This run uses the IHP SG13G2 PDK with a modified .lib file. The gates' delay, capacitance and power values were changed, so the results differ from those of the original IHP SG13G2. The other PDK files (.lef, .gds, wire RC) are unchanged.

==> config.mk <==
export PLATFORM = ihp-sg13g2
export DESIGN_NAME = ctrl_fsm_param_flat
export DESIGN_NICKNAME = d
export VERILOG_FILES = /design/src/rtl/ctrl_fsm_param_if.sv /design/src/rtl/ctrl_fsm_param.sv /design/src/flat_wrapper.sv
export SDC_FILE = /design/constraint.sdc
export NUM_CORES = 1
export LEC_CHECK = 0
export ABC_AREA = 1
export BUFFER_PORTS_ARGS = -buffer_cell sg13g2_buf_2
export CAP_MARGIN = 0
export CELL_PAD_IN_SITES_DETAIL_PLACEMENT = 1
export CELL_PAD_IN_SITES_GLOBAL_PLACEMENT = 2
export CORE_UTILIZATION = 28
export DETAILED_ROUTE_END_ITERATION = 12
export GPL_TIMING_DRIVEN = 0
export HOLD_SLACK_MARGIN = 0.15
export LIB_FILES = /design/modified/sg13g2_stdcell_typ_1p20V_25C.lib
export PLACE_DENSITY_LB_ADDON = 0.1
export SKIP_LAST_GASP = 1
export SLEW_MARGIN = 20
export SYNTH_ARGS = -nofsm -noshare
export SYNTH_HDL_FRONTEND = slang
export SYNTH_SLANG_ARGS = --single-unit
==> constraint.sdc <==
create_clock -name clk -period 6.95 [get_ports clk]
set_input_delay 0.695 -clock clk [delete_from_list [all_inputs] [get_ports clk]]
set_output_delay 0.695 -clock clk [all_outputs]
set_load 0.03 [all_outputs]
==> src/rtl/ctrl_fsm_param_if.sv <==
// Control bundle between the fetch/decode/execute controller and the 16-bit datapath.
// master = controller (drives PC/IR/memory/RF/ALU selects), slave = datapath side.
interface ctrl_fsm_param_if #(
  parameter int REG_AW  = 4,
  parameter int DATA_AW = 8,
  parameter int PC_W    = 7,
  parameter int CNT_W   = 16
);
  localparam int IR_W = 4 + DATA_AW + REG_AW;

  logic [IR_W-1:0]    ir;
  logic               mem_ready;
  logic               resume;
  logic               alu_zero;

  logic               pc_clr;
  logic               pc_up;
  logic               pc_ld;
  logic               ir_ld;
  logic [PC_W-1:0]    pc_target;
  logic [DATA_AW-1:0] d_addr;
  logic               d_wr;
  logic               rf_s;
  logic               rf_w_en;
  logic [REG_AW-1:0]  rf_w_addr;
  logic [REG_AW-1:0]  rf_ra_addr;
  logic [REG_AW-1:0]  rf_rb_addr;
  logic [2:0]         alu_s;
  logic [3:0]         state;
  logic               halted;
  logic [CNT_W-1:0]   retire_cnt;

  modport master (
    input  ir, mem_ready, resume, alu_zero,
    output pc_clr, pc_up, pc_ld, ir_ld, pc_target, d_addr, d_wr, rf_s, rf_w_en,
           rf_w_addr, rf_ra_addr, rf_rb_addr, alu_s, state, halted, retire_cnt
  );

  modport slave (
    output ir, mem_ready, resume, alu_zero,
    input  pc_clr, pc_up, pc_ld, ir_ld, pc_target, d_addr, d_wr, rf_s, rf_w_en,
           rf_w_addr, rf_ra_addr, rf_rb_addr, alu_s, state, halted, retire_cnt
  );
endinterface

==> src/rtl/ctrl_fsm_param.sv <==
// Fetch/decode/execute controller; 3 cycles per instruction, LOAD 4 / STORE 3 plus mem_ready wait,
// HALT parks until resume. Define CTRL_BRANCH_EN to enable opcode 6 JMP / 7 JZ via the JUMP state.
module ctrl_fsm_param #(
  parameter int REG_AW  = 4,
  parameter int DATA_AW = 8,
  parameter int PC_W    = 7,
  parameter int CNT_W   = 16
) (
  input  logic             clk,
  input  logic             rst_n,
  ctrl_fsm_param_if.master bus
);
  localparam int IR_W = 4 + DATA_AW + REG_AW;

  typedef enum logic [3:0] {
    S_INIT   = 4'h0,
    S_FETCH  = 4'h1,
    S_DECODE = 4'h2,
    S_NOOP   = 4'h3,
    S_LOAD_A = 4'h4,
    S_LOAD_B = 4'h5,
    S_STORE  = 4'h6,
    S_ADD    = 4'h7,
    S_HALT   = 4'h8,
    S_SUB    = 4'h9,
    S_JUMP   = 4'hA
  } state_e;

  state_e             state_q;
  logic [CNT_W-1:0]   cnt_q;
  logic [CNT_W-1:0]   cnt_d;
  logic               retire;

  logic [3:0]         opcode;
  logic [REG_AW-1:0]  ra_fld;
  logic [REG_AW-1:0]  rb_fld;
  logic [REG_AW-1:0]  rw_fld;
  logic [DATA_AW-1:0] ld_addr;
  logic [DATA_AW-1:0] st_addr;

  assign opcode  = bus.ir[IR_W-1 -: 4];
  assign ra_fld  = bus.ir[3*REG_AW-1 -: REG_AW];
  assign rb_fld  = bus.ir[2*REG_AW-1 -: REG_AW];
  assign rw_fld  = bus.ir[REG_AW-1:0];
  assign ld_addr = bus.ir[DATA_AW+REG_AW-1 -: DATA_AW];
  assign st_addr = bus.ir[DATA_AW-1:0];

  // An instruction retires on its last execute cycle; HALT never counts.
  assign retire = (state_q == S_NOOP) || (state_q == S_LOAD_B) || (state_q == S_ADD) ||
                  (state_q == S_SUB)  || (state_q == S_JUMP) ||
                  ((state_q == S_STORE) && bus.mem_ready);
  assign cnt_d  = (retire && !(&cnt_q)) ? cnt_q + 1'b1 : cnt_q;

  always_ff @(posedge clk or negedge rst_n) begin
    if (!rst_n) begin
      state_q <= S_INIT;
      cnt_q   <= '0;
    end else begin
      cnt_q <= cnt_d;
      case (state_q)
        S_INIT:   state_q <= S_FETCH;
        S_FETCH:  state_q <= S_DECODE;
        S_DECODE: begin
          case (opcode)
            4'd1:    state_q <= S_STORE;
            4'd2:    state_q <= S_LOAD_A;
            4'd3:    state_q <= S_ADD;
            4'd4:    state_q <= S_SUB;
            4'd5:    state_q <= S_HALT;
`ifdef CTRL_BRANCH_EN
            4'd6,
            4'd7:    state_q <= S_JUMP;
`endif
            default: state_q <= S_NOOP;
          endcase
        end
        S_LOAD_A: state_q <= bus.mem_ready ? S_LOAD_B : S_LOAD_A;
        S_STORE:  state_q <= bus.mem_ready ? S_FETCH : S_STORE;
        S_HALT:   state_q <= bus.resume ? S_FETCH : S_HALT;
        S_NOOP, S_LOAD_B, S_ADD, S_SUB, S_JUMP:
                  state_q <= S_FETCH;
        default:  state_q <= S_INIT;
      endcase
    end
  end

  always_comb begin
    bus.pc_clr     = 1'b0;
    bus.pc_up      = 1'b0;
    bus.pc_ld      = 1'b0;
    bus.ir_ld      = 1'b0;
    bus.pc_target  = '0;
    bus.d_addr     = '0;
    bus.d_wr       = 1'b0;
    bus.rf_s       = 1'b0;
    bus.rf_w_en    = 1'b0;
    bus.rf_w_addr  = '0;
    bus.rf_ra_addr = '0;
    bus.rf_rb_addr = '0;
    bus.alu_s      = 3'b000;
    bus.halted     = 1'b0;
    case (state_q)
      S_INIT:  bus.pc_clr = 1'b1;
      S_FETCH: begin
        bus.pc_up = 1'b1;
        bus.ir_ld = 1'b1;
      end
      S_LOAD_A, S_LOAD_B: begin
        bus.d_addr    = ld_addr;
        bus.rf_s      = 1'b1;
        bus.rf_w_addr = rw_fld;
        bus.rf_w_en   = (state_q == S_LOAD_B);
      end
      S_STORE: begin
        bus.d_addr     = st_addr;
        bus.rf_ra_addr = ra_fld;
        bus.d_wr       = 1'b1;
      end
      S_ADD, S_SUB: begin
        bus.rf_ra_addr = ra_fld;
        bus.rf_rb_addr = rb_fld;
        bus.rf_w_addr  = rw_fld;
        bus.rf_w_en    = 1'b1;
        bus.alu_s      = (state_q == S_ADD) ? 3'b001 : 3'b010;
      end
      S_HALT:  bus.halted = 1'b1;
`ifdef CTRL_BRANCH_EN
      // ALU passes Ra so alu_zero reflects the tested register for JZ.
      S_JUMP: begin
        bus.rf_ra_addr = ra_fld;
        bus.alu_s      = 3'b000;
        bus.pc_target  = bus.ir[PC_W-1:0];
        bus.pc_ld      = (opcode == 4'd7) ? bus.alu_zero : 1'b1;
      end
`endif
      default: ;
    endcase
  end

`ifndef CTRL_BRANCH_EN
  logic unused_alu_zero;
  assign unused_alu_zero = bus.alu_zero;
`endif

  assign bus.state      = state_q;
  assign bus.retire_cnt = cnt_q;
endmodule
==> src/flat_wrapper.sv <==
// flat-port wrapper written by rule: the top's interface ports become plain ports
module ctrl_fsm_param_flat 
#(
  parameter int REG_AW  = 4,
  parameter int DATA_AW = 8,
  parameter int PC_W    = 7,
  parameter int CNT_W   = 16
)
  (clk, rst_n, bus_ir, bus_mem_ready, bus_resume, bus_alu_zero, bus_pc_clr, bus_pc_up, bus_pc_ld, bus_ir_ld, bus_pc_target, bus_d_addr, bus_d_wr, bus_rf_s, bus_rf_w_en, bus_rf_w_addr, bus_rf_ra_addr, bus_rf_rb_addr, bus_alu_s, bus_state, bus_halted, bus_retire_cnt);
  ctrl_fsm_param_if #(.REG_AW(REG_AW), .DATA_AW(DATA_AW), .PC_W(PC_W), .CNT_W(CNT_W)) bus_i ();
  input  logic clk;
  input  logic rst_n;
  input wire logic [$bits(bus_i.ir)-1:0] bus_ir;
  input wire logic [$bits(bus_i.mem_ready)-1:0] bus_mem_ready;
  input wire logic [$bits(bus_i.resume)-1:0] bus_resume;
  input wire logic [$bits(bus_i.alu_zero)-1:0] bus_alu_zero;
  output wire logic [$bits(bus_i.pc_clr)-1:0] bus_pc_clr;
  output wire logic [$bits(bus_i.pc_up)-1:0] bus_pc_up;
  output wire logic [$bits(bus_i.pc_ld)-1:0] bus_pc_ld;
  output wire logic [$bits(bus_i.ir_ld)-1:0] bus_ir_ld;
  output wire logic [$bits(bus_i.pc_target)-1:0] bus_pc_target;
  output wire logic [$bits(bus_i.d_addr)-1:0] bus_d_addr;
  output wire logic [$bits(bus_i.d_wr)-1:0] bus_d_wr;
  output wire logic [$bits(bus_i.rf_s)-1:0] bus_rf_s;
  output wire logic [$bits(bus_i.rf_w_en)-1:0] bus_rf_w_en;
  output wire logic [$bits(bus_i.rf_w_addr)-1:0] bus_rf_w_addr;
  output wire logic [$bits(bus_i.rf_ra_addr)-1:0] bus_rf_ra_addr;
  output wire logic [$bits(bus_i.rf_rb_addr)-1:0] bus_rf_rb_addr;
  output wire logic [$bits(bus_i.alu_s)-1:0] bus_alu_s;
  output wire logic [$bits(bus_i.state)-1:0] bus_state;
  output wire logic [$bits(bus_i.halted)-1:0] bus_halted;
  output wire logic [$bits(bus_i.retire_cnt)-1:0] bus_retire_cnt;
  assign bus_i.ir = bus_ir;
  assign bus_i.mem_ready = bus_mem_ready;
  assign bus_i.resume = bus_resume;
  assign bus_i.alu_zero = bus_alu_zero;
  assign bus_pc_clr = bus_i.pc_clr;
  assign bus_pc_up = bus_i.pc_up;
  assign bus_pc_ld = bus_i.pc_ld;
  assign bus_ir_ld = bus_i.ir_ld;
  assign bus_pc_target = bus_i.pc_target;
  assign bus_d_addr = bus_i.d_addr;
  assign bus_d_wr = bus_i.d_wr;
  assign bus_rf_s = bus_i.rf_s;
  assign bus_rf_w_en = bus_i.rf_w_en;
  assign bus_rf_w_addr = bus_i.rf_w_addr;
  assign bus_rf_ra_addr = bus_i.rf_ra_addr;
  assign bus_rf_rb_addr = bus_i.rf_rb_addr;
  assign bus_alu_s = bus_i.alu_s;
  assign bus_state = bus_i.state;
  assign bus_halted = bus_i.halted;
  assign bus_retire_cnt = bus_i.retire_cnt;
  ctrl_fsm_param #(.REG_AW(REG_AW), .DATA_AW(DATA_AW), .PC_W(PC_W), .CNT_W(CNT_W)) u_core (.clk(clk), .rst_n(rst_n), .bus(bus_i));
endmodule
==> ihp-sg13g2_excerpts/config.mk <==
# Excerpt of ihp-sg13g2/config.mk
# A value set with ?= is a default, which the design's own settings replace.
export DONT_USE_CELLS += \
sg13g2_lgcp_1 \
sg13g2_sighold \
sg13g2_slgcp_1 \
sg13g2_dfrbp_2
export IO_PLACER_V ?= Metal2
export IO_PLACER_H ?= Metal3
export MIN_ROUTING_LAYER    ?= Metal2
export MAX_ROUTING_LAYER    ?= Metal5
==> ihp-sg13g2_excerpts/tech.lef <==
# Excerpt of ihp-sg13g2/lef/sg13g2_tech.lef
LAYER Metal1
  TYPE ROUTING ;
  DIRECTION HORIZONTAL ;
  PITCH 0.42 ;
  WIDTH 0.16 ;
END Metal1
LAYER Metal2
  TYPE ROUTING ;
  DIRECTION VERTICAL ;
  PITCH 0.48 ;
  WIDTH 0.20 ;
END Metal2
LAYER Metal3
  TYPE ROUTING ;
  DIRECTION HORIZONTAL ;
  PITCH 0.42 ;
  WIDTH 0.20 ;
END Metal3
LAYER Metal4
  TYPE ROUTING ;
  DIRECTION VERTICAL ;
  PITCH 0.48 ;
  WIDTH 0.20 ;
END Metal4
LAYER Metal5
  TYPE ROUTING ;
  DIRECTION HORIZONTAL ;
  PITCH 0.42 ;
  WIDTH 0.20 ;
END Metal5
# Excerpt of ihp-sg13g2/lef/sg13g2_stdcell.lef
SITE CoreSite
  CLASS CORE ;
  SIZE 0.48 BY 3.78 ;
END CoreSite
==> ihp-sg13g2_excerpts/setRC.tcl <==
# Excerpt of ihp-sg13g2/setRC.tcl
# kohm/um and pF/um, for estimates until the routed wires are extracted.
set_layer_rc -layer Metal2 -resistance 2.53519E-03 -capacitance 1.69121E-04
set_layer_rc -layer Metal3 -resistance 1.54329E-03 -capacitance 1.82832E-04
set_layer_rc -layer Metal4 -resistance 6.31424E-04 -capacitance 1.66454E-04
set_layer_rc -layer Metal5 -resistance 6.84051E-04 -capacitance 8.57431E-05
set_wire_rc -signal -resistance 2.07259E-03 -capacitance 1.73072E-04
set_wire_rc -clock -resistance 2.48603E-03 -capacitance 1.44812E-04
==> ihp-sg13g2_excerpts/modified/cells.lib <==
/* Modified .lib (not the original IHP SG13G2 values) */
/* Excerpt of the modified library that the flow read. Cells: for some kinds of gate, the type with
   the most total area after synthesis (run 1). It also covers part of the worst setup path after
   layout (run 1). Delay tables are given for some arcs of that path, cut to the rows and columns
   near its slews and loads. Of an arc's conditions, only those that set its delay on the path are
   kept. The other tables are samples, cut to their first index points. Everything else is left out.
   */
/* /design/modified/sg13g2_stdcell_typ_1p20V_25C.lib (modified) */
library (sg13g2_stdcell_typ_1p20V_25C) {
  delay_model : table_lookup;
  capacitive_load_unit (1,pf);
  leakage_power_unit : "1pW";
  time_unit : "1ns";
  voltage_unit : "1V";
  nom_voltage : 1.2;
  power_lut_template (POWER_7x7ds1) {
    variable_1 : input_transition_time;
    variable_2 : total_output_net_capacitance;
  }
  lu_table_template (TIMING_DELAY_7x7ds1) {
    variable_1 : input_net_transition;
    variable_2 : total_output_net_capacitance;
  }
  power_lut_template (passive_POWER_7x1ds1) {
    variable_1 : input_transition_time;
  }
  cell (sg13g2_a21oi_1) {
    area : 9.072;
    cell_leakage_power : 122.49;
    pin (Y) {
      direction : "output";
      function : "!((A1*A2)+B1)";
      internal_power () {
        related_pin : "B1";
        rise_power (POWER_7x7ds1) {
          index_1 ("0.0186, 0.0966");
          index_2 ("0.001, 0.0234");
          values ( \
            "0.00194021, 0.00232732", \
            "0.00188878, 0.00211201" \
          );
        }
      }
    }
    pin (A1) {
      direction : "input";
      capacitance : 0.00313448;
    }
    pin (A2) {
      direction : "input";
      capacitance : 0.00317147;
    }
    pin (B1) {
      direction : "input";
      capacitance : 0.00299342;
    }
  }
  cell (sg13g2_a21oi_2) {
    area : 14.5152;
    pin (Y) {
      direction : "output";
      function : "!((A1*A2)+B1)";
      timing () {
        related_pin : "A1";
        timing_sense : negative_unate;
        timing_type : combinational;
        cell_fall (TIMING_DELAY_7x7ds1) {
          index_1 ("0.174, 0.3294, 0.6408, 1.263");
          index_2 ("0.001, 0.0468");
          values ( \
            "0.0903451, 0.237988", \
            "0.116422, 0.303371", \
            "0.152771, 0.400801", \
            "0.201415, 0.539594" \
          );
        }
      }
    }
    pin (A1) {
      direction : "input";
      capacitance : 0.00604556;
    }
    pin (A2) {
      direction : "input";
      capacitance : 0.00632349;
    }
    pin (B1) {
      direction : "input";
      capacitance : 0.00586571;
    }
  }
  cell (sg13g2_and2_1) {
    area : 9.072;
    cell_leakage_power : 167.884;
    pin (X) {
      direction : "output";
      function : "(A*B)";
      timing () {
        related_pin : "A";
        timing_sense : positive_unate;
        timing_type : combinational;
        cell_rise (TIMING_DELAY_7x7ds1) {
          index_1 ("0.0186, 0.0966");
          index_2 ("0.001, 0.0234");
          values ( \
            "0.108065, 0.220184", \
            "0.160534, 0.274239" \
          );
        }
      }
    }
    pin (A) {
      direction : "input";
      capacitance : 0.00195777;
    }
    pin (B) {
      direction : "input";
      capacitance : 0.00195281;
    }
  }
  cell (sg13g2_buf_1) {
    area : 7.2576;
    cell_leakage_power : 127.968;
    pin (X) {
      direction : "output";
      function : "A";
      timing () {
        related_pin : "A";
        timing_sense : positive_unate;
        timing_type : combinational;
        cell_fall (TIMING_DELAY_7x7ds1) {
          index_1 ("0.0186, 0.0966, 0.174");
          index_2 ("0.039, 0.0648, 0.108");
          values ( \
            "0.201311, 0.282237, 0.417566", \
            "0.24969, 0.33068, 0.466026", \
            "0.279916, 0.361122, 0.496413" \
          );
        }
      }
    }
    pin (A) {
      direction : "input";
      capacitance : 0.00183335;
    }
  }
  cell (sg13g2_dfrbpq_1) {
    area : 48.9888;
    cell_leakage_power : 694.302;
    pin (Q) {
      direction : "output";
      function : "IQ";
      timing () {
        related_pin : "CLK";
        timing_sense : non_unate;
        timing_type : rising_edge;
        cell_rise (TIMING_DELAY_7x7ds1) {
          index_1 ("0.0186, 0.0966, 0.174");
          index_2 ("0.001, 0.0234");
          values ( \
            "0.32044, 0.45419", \
            "0.39746, 0.532389", \
            "0.450082, 0.584762" \
          );
        }
      }
    }
    pin (CLK) {
      direction : "input";
      capacitance : 0.00191108;
      internal_power () {
        rise_power (passive_POWER_7x1ds1) {
          index_1 ("0.0186, 0.0966");
          values ( \
            "0.00762229, 0.00735574" \
          );
        }
      }
    }
    pin (D) {
      direction : "input";
      capacitance : 0.000979538;
    }
    pin (RESET_B) {
      direction : "input";
      capacitance : 0.0035098;
    }
    ff (IQ,IQN) {
      clear : "RESET_B'";
      clocked_on : "CLK";
      next_state : "D";
    }
  }
  cell (sg13g2_inv_1) {
    area : 5.4432;
    cell_leakage_power : 95.7649;
    pin (Y) {
      direction : "output";
      function : "!(A)";
      timing () {
        related_pin : "A";
        timing_sense : negative_unate;
        timing_type : combinational;
        cell_rise (TIMING_DELAY_7x7ds1) {
          index_1 ("0.0186, 0.0966, 0.174");
          index_2 ("0.001, 0.0234");
          values ( \
            "0.0372221, 0.153663", \
            "0.0720985, 0.230556", \
            "0.0895213, 0.291464" \
          );
        }
      }
      internal_power () {
        related_pin : "A";
        rise_power (POWER_7x7ds1) {
          index_1 ("0.0186, 0.0966");
          index_2 ("0.001, 0.0234");
          values ( \
            "0.00109323, 0.00140582", \
            "0.0010929, 0.00123181" \
          );
        }
      }
    }
    pin (A) {
      direction : "input";
      capacitance : 0.00275275;
    }
  }
  cell (sg13g2_nand2_1) {
    area : 7.2576;
    cell_leakage_power : 87.7452;
    pin (Y) {
      direction : "output";
      function : "!(A*B)";
    }
    pin (A) {
      direction : "input";
      capacitance : 0.00202015;
    }
    pin (B) {
      direction : "input";
      capacitance : 0.00208468;
    }
  }
  cell (sg13g2_nand4_1) {
    area : 10.8864;
    pin (Y) {
      direction : "output";
      function : "!(A*B*C*D)";
      timing () {
        related_pin : "A";
        timing_sense : negative_unate;
        timing_type : combinational;
        cell_fall (TIMING_DELAY_7x7ds1) {
          index_1 ("0.174, 0.3294");
          index_2 ("0.001, 0.0234");
          values ( \
            "0.17798, 0.529804", \
            "0.224114, 0.634942" \
          );
        }
      }
    }
    pin (A) {
      direction : "input";
      capacitance : 0.00200972;
    }
    pin (B) {
      direction : "input";
      capacitance : 0.00210724;
    }
    pin (C) {
      direction : "input";
      capacitance : 0.00212035;
    }
    pin (D) {
      direction : "input";
      capacitance : 0.00209954;
    }
  }
  cell (sg13g2_nor2_1) {
    area : 7.2576;
    cell_leakage_power : 103.654;
    pin (Y) {
      direction : "output";
      function : "!(A+B)";
    }
    pin (A) {
      direction : "input";
      capacitance : 0.00234132;
    }
    pin (B) {
      direction : "input";
      capacitance : 0.00224768;
    }
  }
  cell (sg13g2_nor4_2) {
    area : 21.7728;
    pin (Y) {
      direction : "output";
      function : "!(A+B+C+D)";
      timing () {
        related_pin : "D";
        timing_sense : negative_unate;
        timing_type : combinational;
        cell_rise (TIMING_DELAY_7x7ds1) {
          index_1 ("0.3294, 0.6408");
          index_2 ("0.001, 0.0468");
          values ( \
            "0.254936, 0.887268", \
            "0.327219, 1.08998" \
          );
        }
      }
    }
    pin (A) {
      direction : "input";
      capacitance : 0.00443434;
    }
    pin (B) {
      direction : "input";
      capacitance : 0.00440221;
    }
    pin (C) {
      direction : "input";
      capacitance : 0.00436749;
    }
    pin (D) {
      direction : "input";
      capacitance : 0.00426116;
    }
  }
  cell (sg13g2_o21ai_1) {
    area : 9.072;
    cell_leakage_power : 120.308;
    pin (Y) {
      direction : "output";
      function : "!((A1+A2)*B1)";
      timing () {
        related_pin : "A1";
        timing_sense : negative_unate;
        timing_type : combinational;
        cell_rise (TIMING_DELAY_7x7ds1) {
          index_1 ("0.0186, 0.0966");
          index_2 ("0.001, 0.0234, 0.039");
          values ( \
            "0.108283, 0.362276, 0.536194", \
            "0.154464, 0.414772, 0.589149" \
          );
        }
      }
    }
    pin (A1) {
      direction : "input";
      capacitance : 0.00276467;
    }
    pin (A2) {
      direction : "input";
      capacitance : 0.00273929;
    }
    pin (B1) {
      direction : "input";
      capacitance : 0.0026319;
    }
  }
  cell (sg13g2_tielo) {
    area : 7.2576;
    cell_leakage_power : 52.0632;
    pin (L_LO) {
      direction : "output";
      function : "0";
    }
  }
  cell (sg13g2_xnor2_1) {
    area : 14.5152;
    cell_leakage_power : 220.087;
    pin (Y) {
      direction : "output";
      function : "!(A^B)";
    }
    pin (A) {
      direction : "input";
      capacitance : 0.00393525;
    }
    pin (B) {
      direction : "input";
      capacitance : 0.00356182;
    }
  }
  cell (sg13g2_xor2_1) {
    area : 14.5152;
    pin (X) {
      direction : "output";
      function : "(A^B)";
      timing () {
        related_pin : "B";
        timing_sense : positive_unate;
        timing_type : combinational;
        when : "!A";
        cell_fall (TIMING_DELAY_7x7ds1) {
          index_1 ("0.174, 0.3294, 0.6408");
          index_2 ("0.001, 0.0234");
          values ( \
            "0.166791, 0.246698", \
            "0.204459, 0.288265", \
            "0.254079, 0.34641" \
          );
        }
      }
    }
    pin (A) {
      direction : "input";
      capacitance : 0.00402169;
    }
    pin (B) {
      direction : "input";
      capacitance : 0.00359493;
    }
  }
}
(results with the modified .lib)
== Word-level counts from Yosys, hierarchy flattened ==
Index checks and enable logic that the tools add are counted.
Cells by class
  eq/ne operators: 15
  add/sub/neg operators: 1
  multiplexer cells: 17
  reductions and logical operators: 15
Operators with widths (count)
  equality test 4 x 3 -> 1 bit (second input constant): 6
  one-hot mux 4 bit (6 select lines): 1
  one-hot mux 4 bit (5 select lines): 1
  adder 16 x 1 -> 16 bit (second input constant): 1
  equality test 4 x 2 -> 1 bit (second input constant): 4
  two-way mux 4 bit: 4
  one-hot mux 8 bit (2 select lines): 1
  AND reduction 16 bit: 1
  equality test 4 bit (second input constant): 3
  equality test 4 x 1 -> 1 bit (second input constant): 2
  two-way mux 1 bit: 6
  two-way mux 3 bit: 2
  OR reduction 6 bit: 1
  logical OR 1 bit: 5
  logical NOT 4 bit: 1
  OR reduction 2 bit: 2
  OR reduction 4 bit: 1
  OR reduction 3 bit: 1
  logical AND 1 bit: 2
  two-way mux 2 bit: 1
  one-hot mux 1 bit (2 select lines): 1
  logical NOT 1 bit: 1
Storage, ports and cells
  word-level logic and storage cells: 50
  register bits: 20

== Logic depth before layout (Yosys ltp) ==
Gate-level depths: netlist (run 1).
  word-level depth: 7
  gate-level depth with buffers: 11
  gate-level depth less buffers: 10

== Least setup slack after synthesis (run 1) ==
No wires, ideal clock.
  kind: register to output
  start: reg u_core.state_q[3], in the netlist u_core.bus.state[3]
  end: out bus_rf_w_addr[0]
  cell stages (with the launch flop): 9
  required time: 6255 ps
  setup slack: 3370 ps
  buffers on the path: 0
  arrival: 2885 ps
  cells stage by stage: dfrbpq_1 inv_1 nor2_1 inv_1 nor2_1 nor2_1 inv_1 nor2_1 nor2b_1
Between the ends
  longest elaborated chain between the ends: 3
  elaborated cells on any way between the ends: 6
  classes of those cells: eq/ne: 4; mux: 1; reduce/logical: 1
Ends and longest elaborated chain
  start: declaration: RTL line ctrl_fsm_param.sv:29  | state_e state_q;
  start signal: assignment: RTL line ctrl_fsm_param.sv:77  | S_LOAD_A: state_q <= bus.mem_ready ? S_LOAD_B : S_LOAD_A;
  start signal: assignment: RTL line ctrl_fsm_param.sv:78  | S_STORE: state_q <= bus.mem_ready ? S_FETCH : S_STORE;
  start signal: assignment: RTL line ctrl_fsm_param.sv:79  | S_HALT: state_q <= bus.resume ? S_FETCH : S_HALT;
  equality test 4 x 3 -> 1 bit or equality test 4 bit (tied branches): RTL line ctrl_fsm_param.sv:102  | case (state_q)
  OR reduction 4 bit (no source line) *
  two-way mux 4 bit *: RTL line ctrl_fsm_param.sv:102
  end: declaration: RTL line flat_wrapper.sv:26  | output wire logic [$bits(bus_i.rf_w_addr)-1:0] bus_rf_w_addr;
Every way passes the cells marked *; elsewhere a longest branch is shown, timed or not.

== Worst setup path in the final report (run 1) ==
  start: reg u_core.cnt_q[0], in the netlist u_core.bus.retire_cnt[0]
  end: reg u_core.cnt_q[0], in the netlist u_core.bus.retire_cnt[0]
Between the ends
  longest elaborated chain between the ends: 3
  elaborated cells on any way between the ends: 4
  classes of those cells: add/sub: 1; reduce/logical: 3
Ends and longest elaborated chain
  start: declaration: RTL line ctrl_fsm_param.sv:30  | logic [CNT_W-1:0] cnt_q;
  start signal: assignment: RTL line ctrl_fsm_param.sv:59  | cnt_q <= cnt_d;
  branches (longest 3 deep; another with adder 16 x 1 -> 16 bit)
Parallel ways; which one is timed is not known.
A chain may end at the register's enable or synchronous reset.

== Cells and area after synthesis (run 1), for the excerpt's cell types ==
Instances and area
  dfrbpq_1: count 20, total area 979.8 um^2
  a21oi_1: count 23, total area 208.7 um^2
  inv_1: count 29, total area 157.9 um^2
  nor2_1: count 21, total area 152.4 um^2
  xnor2_1: count 10, total area 145.2 um^2
  nand2_1: count 19, total area 137.9 um^2
  o21ai_1: count 13, total area 117.9 um^2
  buf_1: count 13, total area 94.3 um^2
  nand4_1: count 5, total area 54.4 um^2
  xor2_1: count 3, total area 43.5 um^2
  nor4_2: count 1, total area 21.8 um^2
  and2_1: count 2, total area 18.1 um^2
  a21oi_2: count 1, total area 14.5 um^2
  tielo: count 1, total area 7.3 um^2
  types not in the excerpt (8): count 29, total area 275.8 um^2
  total: count 190, total area 2429.5 um^2

== Cell delays on the worst setup path of the routed design (run 1) ==
Loads are pin plus wire capacitance. Wire resistance can move a delay away from a plain table lookup.
Launch
  kind: register to register
  clock arrival at the launching flip-flop: 0.2644 ns
Arcs
  dfrbpq_1: timing arc CLK->Q, transitions rise->rise, input wire delay 0.0000 ns, input transition 0.0496 ns, fanout 5, load capacitance 0.0214 pF, arc delay 0.4734 ns, arrival at the output 0.7378 ns
  nand3_1: timing arc C->Y, transitions rise->fall, input wire delay 0.0003 ns, input transition 0.1931 ns, fanout 3, load capacitance 0.0120 pF, arc delay 0.3111 ns, arrival at the output 1.0492 ns
  nor2b_2: timing arc A->Y, transitions fall->rise, input wire delay 0.0001 ns, input transition 0.2342 ns, fanout 3, load capacitance 0.0116 pF, arc delay 0.2197 ns, arrival at the output 1.2690 ns
  nand4_1: timing arc A->Y, transitions rise->fall, input wire delay 0.0001 ns, input transition 0.1854 ns, fanout 2, load capacitance 0.0102 pF, arc delay 0.3279 ns, arrival at the output 1.5971 ns
  nor2b_2: timing arc A->Y, transitions fall->rise, input wire delay 0.0001 ns, input transition 0.2925 ns, fanout 4, load capacitance 0.0148 pF, arc delay 0.2666 ns, arrival at the output 1.8638 ns
  nand4_1: timing arc A->Y, transitions rise->fall, input wire delay 0.0001 ns, input transition 0.2262 ns, fanout 3, load capacitance 0.0130 pF, arc delay 0.3929 ns, arrival at the output 2.2567 ns
  nor4_2: timing arc D->Y, transitions fall->rise, input wire delay 0.0001 ns, input transition 0.3435 ns, fanout 5, load capacitance 0.0246 pF, arc delay 0.5875 ns, arrival at the output 2.8444 ns
  a21oi_2: timing arc A1->Y, transitions rise->fall, input wire delay 0.0004 ns, input transition 0.5660 ns, fanout 2, load capacitance 0.0096 pF, arc delay 0.1877 ns, arrival at the output 3.0324 ns
  buf_1: timing arc A->X, transitions fall->fall, input wire delay 0.0001 ns, input transition 0.1378 ns, fanout 8, load capacitance 0.0505 pF, arc delay 0.3005 ns, arrival at the output 3.3330 ns
  xor2_1: timing arc B->X, transitions fall->fall, input wire delay 0.0026 ns, input transition 0.2275 ns, fanout 1, load capacitance 0.0022 pF, arc delay 0.1842 ns, arrival at the output 3.5198 ns
End of the path
  arrival: 3.5198 ns
  required time: 6.9400 ns
  setup slack: 3.4202 ns

(results with the modified .lib)
==> results.txt, run 1 <==
The per-instance average area after synthesis is around 13 um2. The total number of clock tree sinks came out at 20. The worst-case hold slack came out at ~0.56 ns. The final worst setup slack came out at around 3.4 ns. The detailed-route DRC error count came out at 0. The layout cell share with drive strength beyond 1 came out at ~28%. The Metal3 wirelength from detailed routing is between 2 and 3 mm. The portion of the post-synthesis area used by sequential elements is between 40% and 50%.

The initial core utilization is between 20% and 30%. Counting tap cells, the placed design contains a total of 273 instances. The filler-free cell count of the finished design is roughly 280. The later-pin clock latency in the skew report came out at roughly 0.26 ns. In this run the top signal layer used is Metal4. In this run, post-CTS hold repair placed 0 buffers. After clock tree synthesis, the repair step resized 0 gates. The class of the worst hold path is reg -> reg.

Measured along the x axis, the die boundary spans about 130 um. The flow ran to the end, and the final reports show no timing, DRC or antenna violations. For flop-to-flop paths, the worst setup slack is about 3.4 ns. The cell area that synthesis handed to floorplanning was 2430 um2.

The buffer type at the clock tree root is sg13g2_buf_4. The clock period could shrink to 3.53 ns. The full die area is 16400 um2.

The worst setup path is captured at a flop. The number of buffers added on ports is 68. The starting DRC count in detailed routing is 43. On the critical path, the stage with the largest delay is an instance of sg13g2_nor4_2.

The diode insertion count for antenna repair came out at 0. TritonCTS built the clock tree. The number of antenna violations at the first check in global routing is 0. The number of nets at the end of the flow is around 300. The highest cell delay on the worst timing path is 0.59 ns. The height of the chip came out at approximately 130 um. The clock skew after layout is between 0.002 and 0.0025 ns.

Synthesis produced between 150 and 200 cells. The number of unique standard cell types used by synthesis came out at 22. The half-perimeter wire length of the detailed placement result is around 5.6 mm. The number of buffers inserted during clock tree synthesis is 5.

The deepest level of the CTS H-tree is 2. Summed over all nets, wire length on Metal4 after detailed routing comes to ~4 um. Dividing the final minimum period by the clock period gives between 50% and 60%. The power density over the cells came out at 115 nW/um2. The total core area came out at ~8400 um2. The worst-case setup slack after placement came out at roughly 3.4 ns. The total congestion overflow after global routing came out at 0. The worst setup path is of the reg -> reg kind. The routed length on Metal2 came out at 3.64 mm. The number of max-cap violations came out at 0. In this run the worst path has a maximum fanout of 8. Dividing the detail-routed wire length by the instance count gives ~23 um.

The global-route wire length before repair is between 10 and 15 mm. Detailed routing inserted a total of approximately 1400 vias. The largest area contributor in the synthesized netlist is sg13g2_dfrbpq_1. The first-pass iteration count of the detailed router came out at 6. The worst relative slew slack is approximately 77%.

The maximum root-to-sink buffer count is 2. After detailed routing, the number of vias per cell comes to 5.13. The largest net degree at the start of global routing is 9. The clock slew seen by the registers of the worst setup and hold paths came out at 0.05 ns.

The max-fanout violation count came out at 0. Data arrives at the worst endpoint at 3.52 ns. The total routed wirelength came out at roughly 6.5 mm.

The maximum operating frequency is 283 MHz. The synthesized design contains 20 register bits. The portion of synthesized cell area occupied by the leading cell type came out at between 40% and 50%. The via count of the first global-routing pass is 1621. The count of synthesis-stage warnings from yosys is 1. Counting the fill cells in the layout gives about 670. Setup total negative slack on the finished layout was measured at 0 ns. The final count of hold timing violations was 0.

The number of endpoints failing setup at the final stage came out at 0. The total setup buffers inserted after CTS is 0. The transition time at the pin with the least slew margin came out at between 0.5 and 0.6 ns.

Yosys attributes the largest share of cell area to sg13g2_dfrbpq_1 40%, sg13g2_a21oi_1 8.6%, sg13g2_inv_1 6.5%. The congestion estimate from routability-driven global placement came to approximately 0.56. The cell depth of the worst min-delay path is 1. The number of pins with negative max-slew slack in the final report came to 0. The worst setup path is launched from a flop. The data required time of the worst path is between 6 and 7 ns. The remaining antenna violation count after routing is 0. The critical path goes through nand3_1 > nor2b_2 > nand4_1 > nor2b_2 > nand4_1 > nor4_2 > a21oi_2 > buf_1 > xor2_1.

Setup repair after global routing left no endpoint under its margin. The number of rows in the core area came out at 24. The overall routing resource usage came out at under 10%. The largest vdd supply drop is 0.000511 V. The number of cells on the worst reg-to-reg path is 9. The synthesis-to-finish area growth is 32.9%.

The number of I/O pins is 79. Tap insertion was completed with 0 tapcells. The leakage power figure is slightly below 300 nW.
-- power by group --
group | total [mW] | internal, mW | switching, mW
combinational | 0.176 | 0.0472 | 0.129
clock | 0.0341 | 0.0147 | 0.0192
sequential | 0.161 | 0.138 | 0.0230
total | 0.371 | 0.200 | 0.171
-- per-layer routing --
metal | GRT usage (%) | vias up
Metal5 | 0 | -
Metal2 | 13.8 | 639
Metal4 | 0 | 0
Metal1 | - | 785
Metal3 | 9.13 | 2
-- registers in the layout (all words and copies together) (netlist names) --
register	count
u_core.bus.retire_cnt	16
u_core.bus.state	4
-- Yosys cell counts (all sizes together) --
cell type / count
buf: 14
nand2: 19
nor2: 21
nand2b: 3
dfrbpq: 20
xor2: 3
nor3: 4
nor2b: 8
nor4: 2
nand4: 5
xnor2: 10
and2: 2
tielo: 1
inv: 29
a21oi: 24
o21ai: 13
nand3b: 1
nand3: 11
-- logic make-up (layout without fill, tap and decap cells) --
family	count (synthesis)	count (layout)	share of synthesized area, %
AND/OR/NAND/NOR	76	76	26.8
flip-flops	20	20	40.3
buffers and inverters	43	123	10.8
XOR/XNOR	13	13	7.77
other	1	9	0.299
AO/OA/AOI/OAI	37	37	14.0
-- per-stage QoR --
| stage | power, mW | instance area, um2 | utilization, % |
|---|---|---|---|
| 2_1_floorplan | 0.278 | 2490 | - |
| 3_3_place_gp | 0.339 | 3100 | 36.9 |
| 3_5_place_dp | 0.342 | 3160 | 37.5 |
| 4_1_cts | 0.377 | 3230 | 38.4 |
| 5_1_grt | 0.403 | 3230 | 38.4 |
| 6_report | 0.371 | 3230 | 38.4 |
-- worst paths after layout --
kind / start / to
setup / recovery: u_core.bus.retire_cnt[0] / u_core.bus.retire_cnt[0]
hold / removal: u_core.bus.retire_cnt[6] / u_core.bus.retire_cnt[6]
setup reg to reg: u_core.bus.retire_cnt[0] / u_core.bus.retire_cnt[0]
hold reg to reg: u_core.bus.retire_cnt[6] / u_core.bus.retire_cnt[6]
max in group asynchronous: rst_n / u_core.bus.retire_cnt[10]
min in group asynchronous: rst_n / u_core.bus.retire_cnt[9]
-- layout by cell type (no fill, tap or decap) --
cell,Yosys,layout
sg13g2_a21oi_1,23,23
sg13g2_a21oi_2,1,1
sg13g2_and2_1,2,2
sg13g2_buf_1,13,20
sg13g2_buf_2,1,69
sg13g2_buf_4,0,5
sg13g2_dfrbpq_1,20,20
sg13g2_inv_1,29,29
sg13g2_nand2_1,19,19
sg13g2_nand2b_1,3,3
sg13g2_nand3_1,11,11
sg13g2_nand3b_1,1,1
sg13g2_nand4_1,5,5
sg13g2_nor2_1,21,21
sg13g2_nor2b_1,6,6
sg13g2_nor2b_2,2,2
sg13g2_nor3_1,4,4
sg13g2_nor4_1,1,1
sg13g2_nor4_2,1,1
sg13g2_o21ai_1,13,13
sg13g2_tielo,1,9
sg13g2_xnor2_1,10,10
sg13g2_xor2_1,3,3
-- worst max-delay path, delay by kind of cell, from the launching register on --
kind            cells  cell delay, ns
simple gates        6            2.11
flops               1            0.47
buf+inv             1            0.30
compound gates      1            0.19
xor+xnor            1            0.18
-- area by class of cell --
class | instances | area, um2 | share of cell area (%)
Multi-Input combinational cell | 126 | 1180 | 36.6
Sequential cell | 20 | 980 | 30.4
Timing Repair Buffer | 75 | 668 | 20.7
Inverter | 29 | 158 | 4.89
Buffer | 14 | 103 | 3.20
Clock buffer | 5 | 72.6 | 2.25
Tie cell | 9 | 65.3 | 2.02
Power figures use the tool's default switching activity.
==> inputs of run 2 (changes only) <==
--- a/config.mk
+++ b/config.mk
@@ -5,12 +5,12 @@
 export SDC_FILE = /design/constraint.sdc
 export NUM_CORES = 1
 export LEC_CHECK = 0
-export ABC_AREA = 1
+export ABC_AREA = 0
 export BUFFER_PORTS_ARGS = -buffer_cell sg13g2_buf_2
 export CAP_MARGIN = 0
 export CELL_PAD_IN_SITES_DETAIL_PLACEMENT = 1
 export CELL_PAD_IN_SITES_GLOBAL_PLACEMENT = 2
-export CORE_UTILIZATION = 28
+export CORE_UTILIZATION = 24
 export DETAILED_ROUTE_END_ITERATION = 12
 export GPL_TIMING_DRIVEN = 0
 export HOLD_SLACK_MARGIN = 0.15
==> constraint.sdc (replaced) <==
create_clock -name clk -period 3.21 [get_ports clk]
set_input_delay 0.321 -clock clk [delete_from_list [all_inputs] [get_ports clk]]
set_output_delay 0.321 -clock clk [all_outputs]
set_load 0.03 [all_outputs]
(results with the modified .lib)
==> results.txt, run 2 <==
The critical path data arrival time came to 2.56 ns (-0.96 ns). The filler-free cell count of the finished design came out at 262 (-5.8%). The tapcell count came out at 0 (unchanged). The Metal2 global-route usage is 12.6% (-1.1 points). Among all flip-flop cells after synthesis, the most frequent one is sg13g2_dfrbpq_1. The number of fill cells is 761 (+14%). The per-instance average area after synthesis is 14.2 um2 (+11%).

The total number of clock tree sinks is 20 (unchanged). The worst relative slew slack is 84.7% (+7.3 points). The highest net fanout along the worst path is 8 (unchanged).

The critical path is of the reg -> out type. The number of antenna violations at the first check in global routing is 0 (unchanged). The average wire per standard cell is 24.6 um (+5.1%). The number of pins with negative max-slew slack in the final report came out at 0 (unchanged).

The area of the mapped netlist was 2430 um2 (+0.15%). The leakage power figure is 376 nW (+29%). The total core area is 9860 um2 (+17%). The starting DRC count in detailed routing is 63 (+47%). The most crowded layer after global routing is Metal2. The sum of negative setup slack is 0 ns (unchanged).

By count the netlist is led by 20 x sg13g2_dfrbpq_1, 16 x sg13g2_and2_1, 14 x sg13g2_inv_1, 13 x sg13g2_nor2_1. The remaining antenna violation count after routing is 0 (unchanged). The global-route Metal4 utilization came out at 0% (unchanged). The highest cell delay on the worst timing path came out at 0.42 ns (-0.17 ns). The run finished with clean final reports.

The routed length on Metal2 is 3.67 mm (+0.77%). The height of the chip came out at 136 um (+5.9%). The share of the clock period used by the worst path is roughly 90%. The clock skew after layout came to 0.00255 ns (+0.000267 ns). The deepest level of the CTS H-tree came out at 2 (unchanged).

The power density over the cells was 211 nW/um2 (+84%). The layout cell share with drive strength beyond 1 came out at 32.8% (+4.8 points). The transition time at the pin with the least slew margin came out at 0.384 ns (-0.182 ns). The buffer type at the clock tree root is sg13g2_buf_4. The worst setup path is launched from a flop.

The via count normalized by instance count came out at 5.12 (-0.22%). The clock slew seen by the registers of the worst setup and hold paths came out at 0.05 ns (about the same). The later-pin clock latency in the skew report came out at 0.26 ns (about the same). The final count of hold timing violations came out at 0 (unchanged). The number of endpoints failing setup at the final stage is 0 (unchanged). The number of max-cap violations is 0 (unchanged). The detailed-route DRC error count is 0 (unchanged). The amount of wire on Metal4 after detailed routing is 29 um (+630%).

The diode insertion count for antenna repair is 0 (unchanged). The max-fanout violation count came to 0 (unchanged). The total routed wirelength came out at 6.45 mm (-0.92%). The worst-case setup slack after placement is 0.475 ns (-2.95 ns).

The maximum operating frequency came out at 347 MHz. The half-perimeter wire length of the detailed placement result came out at 5.44 mm (-2.5%). Ranked by total cell area, the synthesized netlist is headed by sg13g2_dfrbpq_1 40%, sg13g2_and2_1 6.0%, sg13g2_xnor2_1 5.4%. The number of buffers added on ports is 68 (unchanged). The largest net degree at the start of global routing came out at 9 (unchanged). The first-pass iteration count of the detailed router is 4 (-2). The number of flip-flops in the largest register came out at 16 (unchanged).

The class of the worst hold path is in -> reg. The Metal3 track demand over resource in global routing is 7.50% (-1.6 points). STA classifies the critical path endpoint as a primary output. The data required time of the worst path came out at 2.89 ns (-4.05 ns). The flop and latch count out of synthesis is 20 (unchanged). The portion of the post-synthesis area used by sequential elements is 40.3% (-0.054 points). The total congestion overflow after global routing is 0 (unchanged). The maximum root-to-sink buffer count is 2 (unchanged).

The full die area is 18400 um2 (+12%). The most common cell after layout, fill and taps aside is sg13g2_buf_2. The final worst setup slack came out at 0.326 ns (-3.09 ns). The count of placed standard cells including taps came out at 257 (-5.9%).

The initial core utilization is 24.7% (-4.2 points). The overall routing resource usage is 4.88% (-0.71 points). The biggest area contributor in the post-synthesis netlist is sg13g2_dfrbpq_1. Walking the worst path, the cells encountered are buf_8 > buf_1 > nand2b_1 > nor2_1 > buf_2 > buf_1 > or2_1 > and2_1 > buf_2.

TritonCTS built the clock tree. The via count of the first global-routing pass was 1446 (-11%). Setup repair after global routing left no endpoint under its margin. The number of nets at the end of the flow came to 285 (-5.3%). The final weighted congestion of routability-driven global placement came to 0.567 (+1.4%). The post-route total power is 0.691 mW (+87%). The most common cell in the synthesized netlist is sg13g2_dfrbpq_1. The number of unique standard cell types used by synthesis is 28 (+27%). The global-route wire length before repair was 9.99 mm (-2.6%). In the layout the commonest cells are 72 x sg13g2_buf_2, 20 x sg13g2_buf_1, 20 x sg13g2_dfrbpq_1. The number of I/O pins came out at 79 (unchanged). The number of rows in the core area is 26 (+8.3%).

The overall die width is 136 um (+5.9%). The count of synthesis-stage warnings from yosys is 1 (unchanged). The post-layout minimum cycle time came out at slightly below 3 ns. The cell type of the slowest stage on the worst timing path is sg13g2_dfrbpq_1.

The largest vdd supply drop came out at 0.00155 V (+200%). The Metal3 wirelength from detailed routing came out at 2.75 mm (-4.0%). The total setup buffers inserted after CTS came out at 0 (unchanged).

The worst-case hold slack came out at 0.396 ns (-0.162 ns). The area growth from synthesis to layout is 34.5%. The synthesized instance count is 171 (-10%). The top cell family by delay on the critical path is simple AND/OR/NAND/NOR gates. The number of buffers inserted during clock tree synthesis came out at 5 (unchanged). The portion of synthesized cell area occupied by the leading cell type came out at 40.3% (-0.054 points).

The number of buffer and inverter stages on the critical path is 5 (+4). The detailed-route via count came out at 1341 (-6.0%).
==> run 2: cell types whose count changed after synthesis, sizes merged, moves of 3 or more <==
cell,delta
inv,-14
o21ai,-5
and4,+4
nor2,-8
nand2,-11
a21oi,-15
a22oi,+10
buf,+3
a21o,+4
and2,+14
==> run 2: final cells by class <==
type	instances	area (um2)	area share, %
timing repair buffer	78	689	21.1
buffer	17	171	5.21
tie	9	65.3	2.00
sequential	20	980	30.0
clock buffer	5	72.6	2.22
inverter	15	87.1	2.66
multi-input combinational	118	1210	36.9
==> run 2: logic make-up (layout without fill, tap and decap cells) <==
logic type / Yosys count / in the layout / share of synthesized area [%]
AO/OA/AOI/OAI: 31 / 31 / 13.1
XOR/XNOR: 11 / 11 / 6.56
buffers and inverters: 32 / 115 / 10.4
flip-flops: 20 / 20 / 40.3
multiplexers: 2 / 2 / 1.49
other: 1 / 9 / 0.298
AND/OR/NAND/NOR: 74 / 74 / 27.8
==> run 2: worst paths after layout <==
| path | from | end | slack (ns) | cells after the start |
|---|---|---|---|---|
| max reg2reg | u_core.bus.state[0] | u_core.bus.retire_cnt[13] | 0.73 | 8 |
| min in group asynchronous | rst_n | u_core.bus.retire_cnt[9] | 0.63 | 2 |
| min | bus_resume | u_core.bus.state[3] | 0.40 | 3 |
| max | u_core.bus.state[2] | bus_rf_w_addr[2] | 0.33 | 9 |
| min reg2reg | u_core.bus.retire_cnt[3] | u_core.bus.retire_cnt[3] | 0.56 | 1 |
| max in group asynchronous | rst_n | u_core.bus.retire_cnt[3] | 2.18 | 3 |
==> run 2: stage by stage <==
step	instance area, um2	utilization [%]
floorplan	2490	-
global placement	3110	31.5
detailed placement	3180	32.3
CTS	3250	33.0
global route	3270	33.2
finish	3270	33.2
==> run 2: what timing repair did <==
action	CTS	global route
hold buffers	0	0
endpoints found under the setup margin	0	5
resized for setup	0	5
==> run 2: power by group <==
group	switching [mW]	internal [mW]	total, mW
Combinational	0.216	0.0920	0.308
Sequential	0.0265	0.280	0.307
Clock	0.0447	0.0318	0.0769
Total	0.287	0.404	0.691
==> run 2: worst min-delay path, stage by stage <==
cell and delay (ns):
sg13g2_buf_2 0.09, sg13g2_nor3_1 0.09, sg13g2_a21o_1 0.10
==> run 2: per-layer routing <==
metal / part of all wire (%) / vias to the layer above
Metal5: 0 / -
Metal4: 0.45 / 0
Metal3: 43 / 6
Metal2: 57 / 584
Metal1: - / 751
